### config.mk
export PLATFORM = asap7
export DESIGN_NAME = loctag_adc_ctrl
export DESIGN_NICKNAME = d
export VERILOG_FILES = /design/src/rtl/loctag_adc_ctrl.sv
export SDC_FILE = /design/constraint.sdc
export NUM_CORES = 1
export LEC_CHECK = 0
export ABC_AREA = 1
export ABC_CLOCK_PERIOD_IN_PS = 381
export BUFFER_PORTS_ARGS = -buffer_cell BUFx2_ASAP7_75t_R
export CAP_MARGIN = 10
export CORE_ASPECT_RATIO = 0.5
export CORE_MARGIN = 2
export CORE_UTILIZATION = 39
export CORNER = TC
export CTS_BUF_LIST = BUFx16f_ASAP7_75t_R
export DETAILED_ROUTE_END_ITERATION = 8
export PLACE_DENSITY = 0.56
export SETUP_SLACK_MARGIN = 10.0
export SYNTH_ARGS = -nofsm -noshare
export SYNTH_HDL_FRONTEND = slang
export SYNTH_SLANG_ARGS = --single-unit
### constraint.sdc
# times in ps, capacitances in fF
create_clock -name clk -period 381 [get_ports clk]
set_clock_uncertainty 5 [all_clocks]
set_input_delay 19.05 -clock clk [delete_from_list [all_inputs] [get_ports clk]]
set_output_delay 19.05 -clock clk [all_outputs]
set_load 3 [all_outputs]
### src/rtl/loctag_adc_ctrl.sv
// LocTag detector sequencer: powers the LT5534, waits for it to settle, then runs a
// burst of CPOL=1 serial ADC conversions per trigger edge. Optional: LOCTAG_ADC_AUTO_OFF_EN.

module loctag_adc_ctrl #(
    parameter int ADC_BITS      = 12,
    parameter int FRAME_BITS    = 16,
    parameter int CLK_DIV       = 2,
    parameter int SETTLE_CYCLES = 800,
    parameter int QUIET_CYCLES  = 4,
    parameter int BURST_LEN     = 8
) (
    input  logic                clk,
    input  logic                reset_n,
    input  logic                enable,
    input  logic                trig,
    output logic                det_en,
    output logic                adc_cs_n,
    output logic                adc_sclk,
    input  logic                adc_sdo,
    output logic [ADC_BITS-1:0] sample_data,
    output logic                sample_valid,
    input  logic                sample_ready,
    output logic                burst_done,
    output logic                overflow,
    output logic                busy
);

    localparam logic [2:0] ST_IDLE   = 3'd0;
    localparam logic [2:0] ST_WARMUP = 3'd1;
    localparam logic [2:0] ST_ARMED  = 3'd2;
    localparam logic [2:0] ST_CONV   = 3'd3;
    localparam logic [2:0] ST_GAP    = 3'd4;

    localparam int WAIT_MAX = (SETTLE_CYCLES > QUIET_CYCLES) ? SETTLE_CYCLES : QUIET_CYCLES;
    localparam int WAIT_W   = $clog2(WAIT_MAX + 1);
    localparam int HALF_W   = (CLK_DIV > 1) ? $clog2(CLK_DIV) : 1;
    localparam int BIT_W    = (FRAME_BITS > 1) ? $clog2(FRAME_BITS) : 1;
    localparam int BURST_W  = $clog2(BURST_LEN + 1);

    localparam logic [WAIT_W-1:0]  SETTLE_LAST = WAIT_W'(SETTLE_CYCLES - 1);
    localparam logic [WAIT_W-1:0]  QUIET_LAST  = WAIT_W'(QUIET_CYCLES - 1);
    localparam logic [HALF_W-1:0]  HALF_LAST   = HALF_W'(CLK_DIV - 1);
    localparam logic [BIT_W-1:0]   BIT_LAST    = BIT_W'(FRAME_BITS - 1);
    localparam logic [BURST_W-1:0] BURST_FULL  = BURST_W'(BURST_LEN);

    logic [2:0]          state;
    logic [WAIT_W-1:0]   wait_cnt;
    logic [HALF_W-1:0]   half_cnt;
    logic [BIT_W-1:0]    bit_cnt;
    logic [BURST_W-1:0]  burst_cnt;
    // Only the last ADC_BITS captured bits survive; leading frame bits shift out the top.
    logic [ADC_BITS-1:0] shreg;

    logic trig_meta;
    logic trig_sync;
    logic trig_sync_d;
    logic trig_pulse;

    logic half_end;
    logic frame_end;
    logic sample_load;

    // NOTE: sequential state uses non-blocking assignments so every register samples pre-edge values.
    always_ff @(posedge clk or negedge reset_n) begin
        if (!reset_n) begin
            trig_meta   <= 1'b0;
            trig_sync   <= 1'b0;
            trig_sync_d <= 1'b0;
            trig_pulse  <= 1'b0;
        end else begin
            trig_meta   <= trig;
            trig_sync   <= trig_meta;
            trig_sync_d <= trig_sync;
            trig_pulse  <= trig_sync & ~trig_sync_d;
        end
    end

    assign half_end    = (half_cnt == HALF_LAST);
    assign frame_end   = (state == ST_CONV) && half_end && adc_sclk && (bit_cnt == BIT_LAST);
    assign sample_load = enable && frame_end;

    always_ff @(posedge clk or negedge reset_n) begin
        if (!reset_n) begin
            state      <= ST_IDLE;
            wait_cnt   <= '0;
            half_cnt   <= '0;
            bit_cnt    <= '0;
            burst_cnt  <= '0;
            shreg      <= '0;
            det_en     <= 1'b0;
            adc_cs_n   <= 1'b1;
            adc_sclk   <= 1'b1;
            burst_done <= 1'b0;
            busy       <= 1'b0;
        end else begin
            burst_done <= 1'b0;
            if (!enable) begin
                state    <= ST_IDLE;
                det_en   <= 1'b0;
                adc_cs_n <= 1'b1;
                adc_sclk <= 1'b1;
                busy     <= 1'b0;
            end else begin
                case (state)
                    ST_IDLE: begin
                        state    <= ST_WARMUP;
                        det_en   <= 1'b1;
                        wait_cnt <= '0;
                    end
                    ST_WARMUP: begin
                        if (wait_cnt == SETTLE_LAST) begin
                            state <= ST_ARMED;
                        end else begin
                            wait_cnt <= wait_cnt + 1'b1;
                        end
                    end
                    ST_ARMED: begin
                        if (trig_pulse) begin
                            burst_cnt <= '0;
                            state     <= ST_CONV;
                            adc_cs_n  <= 1'b0;
                            adc_sclk  <= 1'b0;
                            half_cnt  <= '0;
                            bit_cnt   <= '0;
                            busy      <= 1'b1;
                        end
                    end
                    ST_CONV: begin
                        if (!half_end) begin
                            half_cnt <= half_cnt + 1'b1;
                        end else begin
                            half_cnt <= '0;
                            if (!adc_sclk) begin
                                // Low-to-high SCLK edge: the ADC has held this bit for a full half-period.
                                adc_sclk <= 1'b1;
                                shreg    <= {shreg[ADC_BITS-2:0], adc_sdo};
                            end else if (bit_cnt == BIT_LAST) begin
                                adc_cs_n <= 1'b1;
                                state    <= ST_GAP;
                                wait_cnt <= '0;
                                if (burst_cnt != BURST_FULL) begin
                                    burst_cnt <= burst_cnt + 1'b1;
                                end
                            end else begin
                                adc_sclk <= 1'b0;
                                bit_cnt  <= bit_cnt + 1'b1;
                            end
                        end
                    end
                    ST_GAP: begin
                        if (wait_cnt != QUIET_LAST) begin
                            wait_cnt <= wait_cnt + 1'b1;
                        end else if (burst_cnt == BURST_FULL) begin
                            burst_done <= 1'b1;
                            busy       <= 1'b0;
`ifdef LOCTAG_ADC_AUTO_OFF_EN
                            state      <= ST_IDLE;
                            det_en     <= 1'b0;
`else
                            state      <= ST_ARMED;
`endif
                        end else begin
                            state    <= ST_CONV;
                            adc_cs_n <= 1'b0;
                            adc_sclk <= 1'b0;
                            half_cnt <= '0;
                            bit_cnt  <= '0;
                        end
                    end
                    default: begin
                        state <= ST_IDLE;
                    end
                endcase
            end
        end
    end

    // Output stream: a full holding register drops new results rather than overwriting.
    always_ff @(posedge clk or negedge reset_n) begin
        if (!reset_n) begin
            sample_data  <= '0;
            sample_valid <= 1'b0;
            overflow     <= 1'b0;
        end else begin
            if (sample_load) begin
                if (sample_valid && !sample_ready) begin
                    overflow <= 1'b1;
                end else begin
                    sample_data  <= shreg;
                    sample_valid <= 1'b1;
                end
            end else if (sample_valid && sample_ready) begin
                sample_valid <= 1'b0;
            end
            if (!enable) begin
                overflow <= 1'b0;
            end
        end
    end

endmodule

# After elaboration in Yosys (flattened, before gate mapping)
# Index checks and enable logic that the tools add are counted.
[word_totals]
wordCells = 142
ff_bits = 57
[classes]
muxes = 59
bitwise_logic = 4
addsub = 4
reduce_logical = 24
eq_ne = 33
[ops]
columns = ["cell", "count"]
rows = [
  ["10-bit two-way mux", 5],
  ["4-bit two-way mux", 10],
  ["10-bit case mux with 4 select lines", 1],
  ["1-bit two-way mux", 29],
  ["3-bit two-way mux", 7],
  ["3-bit inequality test (second input constant)", 7],
  ["7-bit AND reduction", 3],
  ["2-bit inequality test (second input constant)", 9],
  ["3-bit case mux with 5 select lines", 1],
  ["4-bit case mux with 3 select lines", 1],
  ["10-bit by 1-bit adder with 10-bit output (second input constant)", 1],
  ["10-bit == test (second input constant)", 1],
  ["10-bit by 2-bit inequality test with 1-bit output (second input constant)", 1],
  ["2-bit by 1-bit inequality test with 1-bit output (second input constant)", 5],
  ["5-bit AND reduction", 2],
  ["1-bit case mux with 3 select lines", 3],
  ["4-bit by 1-bit adder with 4-bit output (second input constant)", 2],
  ["4-bit == test (second input constant)", 2],
  ["4-bit case mux with 2 select lines", 1],
  ["4-bit AND reduction", 2],
  ["8-bit AND reduction", 1],
  ["3-bit by 2-bit == test with 1-bit output (second input constant)", 2],
  ["1-bit logical AND", 6],
  ["2-bit AND reduction", 3],
  ["other kinds (16)", 19],
]

# Logic depth before layout (Yosys ltp)
# Gate-level depths: netlist of the first run.
[logic_depth]
word_depth = 7
mapped_depth = 10
depth_no_buf = 9

# Worst setup path after synthesis of the first run
# Ideal clock, no wire load.
[synth_path]
kind = "flip-flop to flip-flop"
start = "reg state[2]"
end = "reg bit_cnt[0]"
required_ps = 353.3
path_stages_with_launch = 10
setup_ps = 22.7
setup_slack_ps = 84.8
t_arrival_ps = 268.5
period_less_slack_ps = 296.2
n_path_buf = 1
cell_sequence = "DFFASRHQNx1 -> INVx4 -> NOR2x1 -> NAND3x1 -> OAI21x1 -> AO21x2 -> BUFx12f -> NOR2x2 -> NAND2x1 -> NAND2x1"
[synth_via]
elab_chain_len = 3
elab_cells_between_ends = 12
cone_classes = "9 x eq/ne; 1 x mux; 2 x reduce/logical"
[synth_lines]
columns = ["item", "line", "rtl"]
rows = [
  ["from (decl)", "46", "logic [2:0] state;"],
  ["from (signal assigned)", "84", "state <= ST_IDLE;"],
  ["from (signal assigned)", "98", "state <= ST_IDLE;"],
  ["from (signal assigned)", "106", "state <= ST_WARMUP;"],
  ["3-bit by 2-bit == test with 1-bit output or 3-bit == test (tied branches)", "104", "case (state)"],
  ["2-bit inequality test (no source line) or 3-bit nonzero test (tied branches)", "n/a", ""],
  ["8-bit AND reduction (no source line)", "n/a", ""],
  ["to (signal assigned)", "146", "bit_cnt <= bit_cnt + 1'b1;"],
  ["to (decl)", "49", "logic [BIT_W-1:0] bit_cnt;"],
]
# Parallel ways exist; a longest one is shown, timed or not.
# A chain may end at the register's enable or synchronous reset.

# Final worst setup path of the first run
[layout_path]
start = "reg state[1]"
end = "reg sample_data[0]"
[layout_via]
elab_chain_len = 6
[layout_lines]
columns = ["item", "line", "rtl"]
rows = [
  ["3-bit by 2-bit == test with 1-bit output", "79", "assign frame_end = (state == ST_CONV) && half_end && adc_sclk && (bit_cnt == BIT_LAST);"],
  ["1-bit logical AND (3 in series)", "79", ""],
  ["1-bit logical AND", "80", "assign sample_load = enable && frame_end;"],
  ["2-bit AND reduction (no source line)", "n/a", ""],
  ["to (signal assigned)", "189", "sample_data <= shreg;"],
  ["to (decl)", "20", "output logic [ADC_BITS-1:0] sample_data,"],
]
# Every way passes these cells.

==> results of run 1 <==
-- final cells by class --
type                            count  share of cell area (%)
Clock inverter                      5                  0.6927
Clock buffer                        9                   4.899
Tap cell                           58                   2.870
Timing Repair Buffer               34                   4.280
Multi-Input combinational cell    229                   41.17
Sequential cell                    57                   36.67
Tie cell                           57                   4.231
Inverter                           66                   5.195
-- per-layer routing --
metal	GRT usage (%)	wire length, um
M2	10.65	386
M3	8.084	391
M4	1.827	57
M5	1.193	19
M6	0	0
M7	0	0
-- synth_stat cells --
master / instances / area share [%]
INVx1: 61 / 5.3
DFFASRHQNx1: 57 / 43
NOR2x1: 43 / 7.5
OAI21x1: 42 / 9.7
NAND2x1: 38 / 6.6
AO21x1: 27 / 4.7
AND2x2: 9 / 1.6
AND3x1: 9 / 1.6
AO21x2: 8 / 1.6
AOI21x1: 8 / 1.9
NOR2x2: 8 / 2.3
XOR2x2: 7 / 2.2
NAND3x1: 6 / 1.9
NAND2x2: 5 / 1.4
OA21x2: 5 / 1.0
BUFx3: 3 / 0.52
BUFx6f: 3 / 0.87
INVx4: 3 / 0.52
NOR3x1: 3 / 0.96
OR3x1: 3 / 0.52
AND4x1: 2 / 0.41
BUFx12f: 2 / 1.0
NAND3x2: 2 / 1.2
AND3x4: 1 / 0.41
AO32x1: 1 / 0.23
BUFx4f: 1 / 0.23
INVx2: 1 / 0.12
INVx3: 1 / 0.14
OR2x2: 1 / 0.17
TIEHIx1: 1 / 0.087
XNOR2x2: 1 / 0.32
-- worst max path at each step --
stage	from	to	slack, ps
3_3_place_gp	state[2]	busy	60
5_1_grt	state[1]	sample_data[0]	43
2_1_floorplan	state[2]	bit_cnt[0]	85
3_5_place_dp	state[1]	sample_data[0]	57
4_1_cts	state[1]	sample_data[0]	56
6_report	state[1]	sample_data[0]	55
-- state kept, by name, summed over array words and instances, names as in the netlist --
register,count
adc_sclk,1
shreg,12
burst_cnt,4
trig_sync,1
sample_valid,1
trig_sync_d,1
bit_cnt,4
half_cnt,1
wait_cnt,10
overflow,1
trig_pulse,1
state,3
sample_data,12
adc_cs_n,1
det_en,1
burst_done,1
trig_meta,1
busy,1
-- metrics by stage --
step / area, um^2 / util (%) / power, mW
6_report: 58.93 / 47.09 / 0.6618
5_1_grt: 58.93 / 47.09 / 0.6880
4_1_cts: 58.93 / 47.09 / 0.6684
3_5_place_dp: 55.13 / 44.05 / 0.4109
3_3_place_gp: 55.13 / 44.05 / 0.4114
2_1_floorplan: 52.77 / - / 0.3906
-- repair_timing --
action,4_1_cts,5_1_grt
hold buffers,7,0
setup endpoints to repair,0,0
endpoints found under the hold margin,19,0
-- power groups by stage --
stage,clock network (mW),registers [mW],logic (mW)
floorplan,0,0.180,0.211
global placement,0,0.186,0.225
detailed placement,0,0.186,0.225
CTS,0.258,0.184,0.227
global route,0.265,0.186,0.237
finish,0.254,0.184,0.224
-- critical path, cell delays in order (launching register included) --
cell and delay (ps):
DFFASRHQNx1 99, NOR2x2 45, NAND2x2 26, INVx3 16, NAND2x2 17, NOR2x2 41
NAND2x1 26, OA21x2 25
-- kinds of logic after synthesis --
family	share of synthesized area, %
AND/OR/NAND/NOR	26.51
AO/OA/AOI/OAI	19.15
buffers and inverters	8.751
flip-flops	42.94
XOR/XNOR	2.550
other	0.08693
==> metrics.yaml, run 1 <==
status: "finished, final reports clean"
grt_pass1_wl_um: 1416
maxCapViolations: 0
final_cell_mix: "INVx1 (61), DFFASRHQNx1 (57), TIEHIx1 (57)"
ff2ff_path_depth: 7
slew_headroom_pct: 65.36
rsz0062_at_grt: "false"
pwr-share-clk_pct: 38.3
cts_tree: "done"
root_buffer: "BUFx16f"
ant_nets: 0
hold_ws_ps: 4.127
post-route-min-period_ps: 325.7
layout_setup_ws_ps: 55.27
fin_setup_tns_ps: 0
design.core.area_um2: 125.2
fp.dieW_um: 20.06
max_freq_ghz: 3.070
end_kind: "register"
arrival_ps: 348
post-route-period-util_pct: 85.49
grt_overflow: 0
nets: 460
clk_pin_slew_ps: 10
yosysWarnings: 1
share_seq_of_total_power_pct: 27.8
cts_made_buffers: 9
area_growth_pct: 17.12
clock_sinks: 57
hold_class: "primary input to register"
holdPathStages: 3
p_comb_share_pct: 33.9
dp_slack_ps: 57.08
setup_violations: 0
switching_share_pct: 40.09
fillers: 676
multi_input_area_um2: 24.26
r2r_slack_ps: 55
cp_max_fo: 24
crit_type: "register to register"
layout-drive-gt1-share_pct: 21.88
grt_max_degree: 25
place_inst: 494
worstPathRequired_ps: 403
worst_pin_slew_ps: 110.8
syn_inst: 362
die_area_um2: 241.4
hp-start: "trig"
p_leak_nw: 44.77
dp_hpwl_um: 626.3
place_congestion: 0.5393
regArea_um2: 21.61
num_vias: 3165
final_common_cell: "INVx1"
maxSlewViolCount: 0
ctsResizeCount: 0
wl_um: 854
synth-seq-cells: 57
finalHoldViolCount: 0
globalRouteTotalUtil_pct: 4.453
wl_per_cell_um: 1.658
min_to: "trig_meta"
rr_startpoint: "state[1]"
die_h_um: 12.03
critPathLaunchType: "register"
vias_per_cell: 6.146
grt_pass1_vias: 2915
synth_area_um2: 50.32
internal-power_mw: 0.3964
ir_drop_mv: 4.901
clock_latency_ps: 47
pin_count: 25
syn_avg_cell_area_um2: 0.1390
cts_setup_buffers: 0
io_buffers: 24
diodes: 0
p_sw_mw: 0.2653
stdcell_count: 515
drtIter0Drc: 47
detail_route.drc_violations: 0
cts_buffer_depth: 2
drt_pass1_iterations: 4
cts_max_level: 3
seq_area_frac_synth_pct: 42.94
synthDistinctLibCells: 31
initial_core_util_pct: 40.20
std_cell_rows: 29
power.density_nw_per_um2: 11230
worstReg2RegEnd: "sample_data[0]"
Note: power is estimated with default switching activity, not from simulation.
==> run 2: changes to the inputs <==
--- a/config.mk
+++ b/config.mk
@@ -8,14 +8,14 @@
 export ABC_AREA = 1
 export ABC_CLOCK_PERIOD_IN_PS = 381
 export BUFFER_PORTS_ARGS = -buffer_cell BUFx2_ASAP7_75t_R
-export CAP_MARGIN = 10
+export CAP_MARGIN = 20
 export CORE_ASPECT_RATIO = 0.5
 export CORE_MARGIN = 2
 export CORE_UTILIZATION = 39
 export CORNER = TC
 export CTS_BUF_LIST = BUFx16f_ASAP7_75t_R
 export DETAILED_ROUTE_END_ITERATION = 8
-export PLACE_DENSITY = 0.56
+export PLACE_DENSITY_LB_ADDON = 0.05
 export SETUP_SLACK_MARGIN = 10.0
 export SYNTH_ARGS = -nofsm -noshare
 export SYNTH_HDL_FRONTEND = slang
==> run 2 against run 1 <==
  * First-iteration DRC count increased by 30%
  * Critical path type unchanged
  * Final cell count unchanged
  * Clock-buffer cell count unchanged
  * Sequential share of layout area about the same
  * Highest routed layer unchanged
  * Largest cell class unchanged
  * Sequential power about the same
==> metrics.yaml, run 2 (same netlist as run 1, synthesis figures left out) <==
post-route-min-period_ps: 328.2  # was 325.7 ps
power.density_nw_per_um2: 11290  # was 11230 nW/um^2
diodes: 0  # unchanged
final_cell_mix: "INVx1 (62), DFFASRHQNx1 (57), TIEHIx1 (57)"  # was INVx1 (61), DFFASRHQNx1 (57), TIEHIx1 (57)
cts_buffer_depth: 2  # unchanged
crit_chain: "INVx4, NAND2x2, NOR2x2, NAND2x2, INVx3, NAND2x2, NOR2x2, NAND2x1, OA21x2"  # was NOR2x2, NAND2x2, INVx3, NAND2x2, NOR2x2, NAND2x1, OA21x2
die_area_um2: 241.4  # unchanged
critPathLaunchType: "register"  # unchanged
fillers: 658  # was 676
drt_pass1_iterations: 4  # unchanged
ant_nets: 0  # unchanged
critical_path_buf_inv_count: 2  # was 1
nets: 458  # was 460
arrival_ps: 351  # was 348 ps
slew_headroom_pct: 65.31  # was 65.36%
cpMostUsedCell: "NAND2x2"
end_kind: "register"  # unchanged
dp_slack_ps: 53.71  # was 57.08 ps
wirelength_m2_um: 371  # was 386 um
post_dp_cell_area_um2: 55.10  # was 55.13 um^2
maxUsedRoutingLayer: "M5"  # unchanged
crit_family: "simple AND/OR/NAND/NOR gates"  # unchanged
clk_pin_slew_ps: 10  # about the same
crit_type: "register to register"  # unchanged
vias_per_cell: 6.223  # was 6.146
std_cell_rows: 29  # unchanged
maxCapViolations: 0  # unchanged
root_buffer: "BUFx16f"  # unchanged
io_buffers: 24  # unchanged
grt_pass1_wl_um: 1505  # was 1416 um
place_congestion: 0.5523  # was 0.5393
ir_drop_mv: 4.299  # was 4.901 mV
max_freq_ghz: 3.047  # was 3.070 GHz
largestRegisters: "sample_data: 12 flops, shreg: 12 flops, wait_cnt: 10 flops"  # unchanged
status: "finished, final reports clean"  # unchanged
layout-drive-gt1-share_pct: 21.66  # was 21.88%
multi_input_area_um2: 24.26  # unchanged
wl_per_cell_um: 1.755  # was 1.658 um
ctsResizeCount: 0  # unchanged
num_vias: 3205  # was 3165
design.core.area_um2: 125.2  # unchanged
finalHoldViolCount: 0  # unchanged
pin_count: 25  # unchanged
cts_tree: "done"  # unchanged
area_growth_pct: 17.04  # was 17.12%
worstPathRequired_ps: 403  # about the same
cp_slowest_cell: "DFFASRHQNx1"  # unchanged
p_leak_nw: 44.70  # was 44.77 nW
cp_slowest_stage_delay_ps: 80  # was 99 ps
clock_latency_ps: 47  # about the same
post-route-period-util_pct: 86.14  # was 85.49%
rsz0062_at_grt: "false"  # unchanged
regArea_um2: 21.61  # unchanged
cts_max_level: 3  # unchanged
cp_max_fo: 24  # unchanged
finalPower_mw: 0.6650  # was 0.6618 mW
maxSlewViolCount: 0  # unchanged
wl_m4_um: 60  # was 57 um
m3WireLength_um: 454  # was 391 um
drtIter0Drc: 61  # was 47
setup_violations: 0  # unchanged
grt_max_degree: 38  # was 25
grt_pass1_vias: 3047  # was 2915
globalRouteTotalUtil_pct: 4.757  # was 4.453%
final_common_cell: "INVx1"  # unchanged
dp_hpwl_um: 665.1  # was 626.3 um
cts_setup_buffers: 0  # unchanged
hold_class: "primary input to register"  # unchanged
die_h_um: 12.03  # unchanged
grt_overflow: 0  # unchanged
cts_made_buffers: 9  # unchanged
layout_setup_ws_ps: 52.82  # was 55.27 ps
worst_pin_slew_ps: 111.0  # was 110.8 ps
detail_route.drc_violations: 0  # unchanged
initial_core_util_pct: 40.20  # unchanged
fp.dieW_um: 20.06  # unchanged
finish.instance_area_um2: 58.89  # was 58.93 um^2
wl_um: 904  # was 854 um
clock_sinks: 57  # unchanged
fin_setup_tns_ps: 0  # unchanged
run 2: cell count changes in the layout (fill, tap and decap cells not counted):
cell	previous run	this run
INVx1	61	62
BUFx6f	0	1
INVx5	1	0
BUFx2	31	30
BUFx3	3	1
INVx2	2	4
run 2: path summary, 6_finish.rpt:
check                                 end  cells after the start  slack (ps)  startpoint
max                        sample_data[0]                      9          53    state[0]
min reg2reg                     trig_sync                      1          40   trig_meta
min                             trig_meta                      3           5        trig
max reg2reg                sample_data[0]                      9          53    state[0]
min in group asynchronous      trig_pulse                      3          10     reset_n
max in group asynchronous        shreg[6]                      4         276     reset_n
run 2: stage by stage:
stage	util, %	std cells	hold WS (ps)
after floorplan	-	418	-12.62
after global placement	44.02	493	19.51
after detailed placement	44.02	493	19.88
after CTS	47.05	515	2.444
after global routing	47.05	515	3.308
final	47.05	515	4.760
run 2: power by group:
group,switching [mW],internal [mW],total [mW]
registers,0.0288,0.155,0.184
logic,0.151,0.0742,0.226
clock network,0.0884,0.167,0.255
run 2: per-layer routing:
| metal | vias to the layer above | track usage, % |
|---|---|---|
| M2 | 1810 | 10.47 |
| M5 | 0 | 1.094 |
| M7 | - | 0 |
| M3 | 111 | 9.291 |
| M4 | 29 | 2.288 |
| M1 | 1255 | - |
| M6 | 0 | 0 |
run 2: layout make-up:
cell class	instances	area share [%]
multi-input cells	229	41.20
flip-flops and latches	57	36.69
inverters	66	5.199
clock buffers	9	4.902
tie cells	57	4.234
repair buffers	32	4.110
well taps	58	2.872
clock inverters	7	0.7923
run 2: worst min-delay path, stage by stage:
cell and delay (ps):
BUFx2 15, BUFx2 17, BUFx2 17
run 2: timing repair:
item,4_1_cts,5_1_grt
hold endpoints to repair,20,0
hold buffers,6,0
endpoints found under the setup margin,0,0
==> run 3: changes to the inputs <==
--- a/config.mk
+++ b/config.mk
@@ -6,7 +6,6 @@
 export NUM_CORES = 1
 export LEC_CHECK = 0
 export ABC_AREA = 1
-export ABC_CLOCK_PERIOD_IN_PS = 381
 export BUFFER_PORTS_ARGS = -buffer_cell BUFx2_ASAP7_75t_R
 export CAP_MARGIN = 20
 export CORE_ASPECT_RATIO = 0.5
@@ -15,7 +14,7 @@
 export CORNER = TC
 export CTS_BUF_LIST = BUFx16f_ASAP7_75t_R
 export DETAILED_ROUTE_END_ITERATION = 8
-export PLACE_DENSITY_LB_ADDON = 0.05
+export PLACE_DENSITY = 0.55
 export SETUP_SLACK_MARGIN = 10.0
 export SYNTH_ARGS = -nofsm -noshare
 export SYNTH_HDL_FRONTEND = slang
==> run 3 against run 2 <==
  * Setup slack better by 3.9 ps
  * Clock-buffer cell count did not move
  * Clock power up 3%
  * Combinational power is essentially flat
==> metrics.yaml, run 3 (same netlist as run 1, synthesis figures left out) <==
status: "finished, final reports clean"  # unchanged
cpMostUsedCell: "NAND2x2"  # unchanged
critPathLaunchType: "register"  # unchanged
design.core.area_um2: 125.2  # unchanged
wl_per_cell_um: 1.607  # was 1.755 um
cts_max_level: 3  # unchanged
grt_max_degree: 40  # was 38
globalRouteTotalUtil_pct: 4.359  # was 4.757%
cts_hold_buffers: 7  # was 6
worst_pin_slew_ps: 107.2  # was 111.0 ps
diodes: 0  # unchanged
power.density_nw_per_um2: 11350  # was 11290 nW/um^2
cp_max_fo: 24  # unchanged
grt_pass1_vias: 2875  # was 3047
cts_tree: "done"  # unchanged
die_h_um: 12.03  # unchanged
ant_nets: 0  # unchanged
dp_slack_ps: 56.81  # was 53.71 ps
fin_setup_tns_ps: 0  # unchanged
nets: 459  # was 458
p_leak_nw: 44.98  # was 44.70 nW
fp.dieW_um: 20.06  # unchanged
layout_setup_ws_ps: 56.77  # was 52.82 ps
cts_buffer_depth: 2  # unchanged
clk_pin_slew_ps: 10  # about the same
vias_per_cell: 6.058  # was 6.223
drt_pass1_iterations: 2  # was 4
root_buffer: "BUFx16f"  # unchanged
dp_hpwl_um: 613.7  # was 665.1 um
end_kind: "register"  # unchanged
io_buffers: 24  # unchanged
setup_violations: 0  # unchanged
finalCoreUtilization_pct: 47.20  # was 47.05%
area_growth_pct: 17.41  # was 17.04%
place_congestion: 0.5380  # was 0.5523
largestRegisters: "sample_data: 12 flops, shreg: 12 flops, wait_cnt: 10 flops"  # unchanged
drtIter0Drc: 96  # was 61
hold_class: "primary input to register"  # unchanged
detail_route.drc_violations: 0  # unchanged
layout-drive-gt1-share_pct: 21.83  # was 21.66%
finalHoldViolCount: 0  # unchanged
initial_core_util_pct: 40.20  # unchanged
grt_pass1_wl_um: 1389  # was 1505 um
final_cell_mix: "INVx1 (62), DFFASRHQNx1 (57), TIEHIx1 (57)"  # unchanged
std_cell_rows: 29  # unchanged
crit_type: "register to register"  # unchanged
num_vias: 3126  # was 3205
die_area_um2: 241.4  # unchanged
cts_setup_buffers: 0  # unchanged
post-route-min-period_ps: 324.2  # was 328.2 ps
fillers: 663  # was 658
final_common_cell: "INVx1"  # unchanged
clock_latency_ps: 47  # about the same
max_freq_ghz: 3.084  # was 3.047 GHz
arrival_ps: 346  # was 351 ps
crit_chain: "INVx4, NAND2x2, NOR2x2, NAND2x2, INVx3, NAND2x2, NOR2x2, NAND2x1, OA21x2"  # unchanged
rsz0062_at_grt: "false"  # unchanged
cts_made_buffers: 9  # unchanged
wl_um: 829  # was 904 um
maxSlewViolCount: 0  # unchanged
grt_overflow: 0  # unchanged
worstPathRequired_ps: 403  # about the same
pin_count: 25  # unchanged
post-route-period-util_pct: 85.10  # was 86.14%
slew_headroom_pct: 66.51  # was 65.31%
cp_slowest_cell: "DFFASRHQNx1"  # unchanged
clock_sinks: 57  # unchanged
ir_drop_mv: 5.130  # was 4.299 mV
cp_slowest_stage_delay_ps: 80  # about the same
maxCapViolations: 0  # unchanged
ctsResizeCount: 0  # unchanged
[run 3: cell types whose count changed in the layout (fill, tap and decap cells not counted), sizes merged]
cell  delta
BUF      +1
[run 3: metrics by stage]
step | cells | power [mW] | cell area (um^2) | hold WS, ps
after floorplan | 418 | 0.3906 | 52.77 | -12.62
after global placement | 493 | 0.4115 | 55.10 | 19.60
after detailed placement | 493 | 0.4116 | 55.10 | 19.59
after CTS | 516 | 0.6776 | 59.08 | 1.349
after global routing | 516 | 0.6974 | 59.08 | 3.016
final | 516 | 0.6708 | 59.08 | 3.766
[run 3: worst max-delay path: cells and delay by family (launching register included)]
family	cells	cell delay [ps]
AOI/OAI and AO/OA	1	24
buffers and inverters	2	36
DFF	1	80
and+or+nand+nor	6	152
[run 3: power by group]
group	leakage (nW)	total, mW	internal, mW	switching, mW
Clock	5.27	0.263	0.170	0.0928
Combinational	30.5	0.224	0.0743	0.150
Sequential	9.24	0.184	0.155	0.0289
Total	45.0	0.671	0.399	0.271
[run 3: routing by layer]
metal	up-vias	global-route usage (%)	routed length, um
M1	1257	-	-
M2	1756	10.48	372
M3	87	7.763	383
M4	26	1.890	52
M5	0	1.193	20
M6	0	0	0
M7	-	0	0
[run 3: cell type report]
type / instances / area [um^2] / share of cell area, %
clock inverters: 7 / 0.5832 / 0.9872
multi-input cells: 229 / 24.26 / 41.07
flip-flops and latches: 57 / 21.61 / 36.57
inverters: 66 / 3.062 / 5.183
well taps: 58 / 1.691 / 2.863
tie cells: 57 / 2.493 / 4.220
clock buffers: 9 / 2.887 / 4.886
repair buffers: 33 / 2.493 / 4.220
[run 3: path summary, 6_finish.rpt]
path                            depth (start not counted)  slack [ps]      start        endpoint
worst max-delay path                                    9          57   state[0]  sample_data[0]
worst min-delay path                                    3           4       trig       trig_meta
worst max register to register                          9          57   state[0]  sample_data[0]
worst min register to register                          1          44  trig_sync     trig_sync_d
max in group asynchronous                               5         293    reset_n      bit_cnt[0]
min in group asynchronous                               4          13    reset_n        adc_cs_n
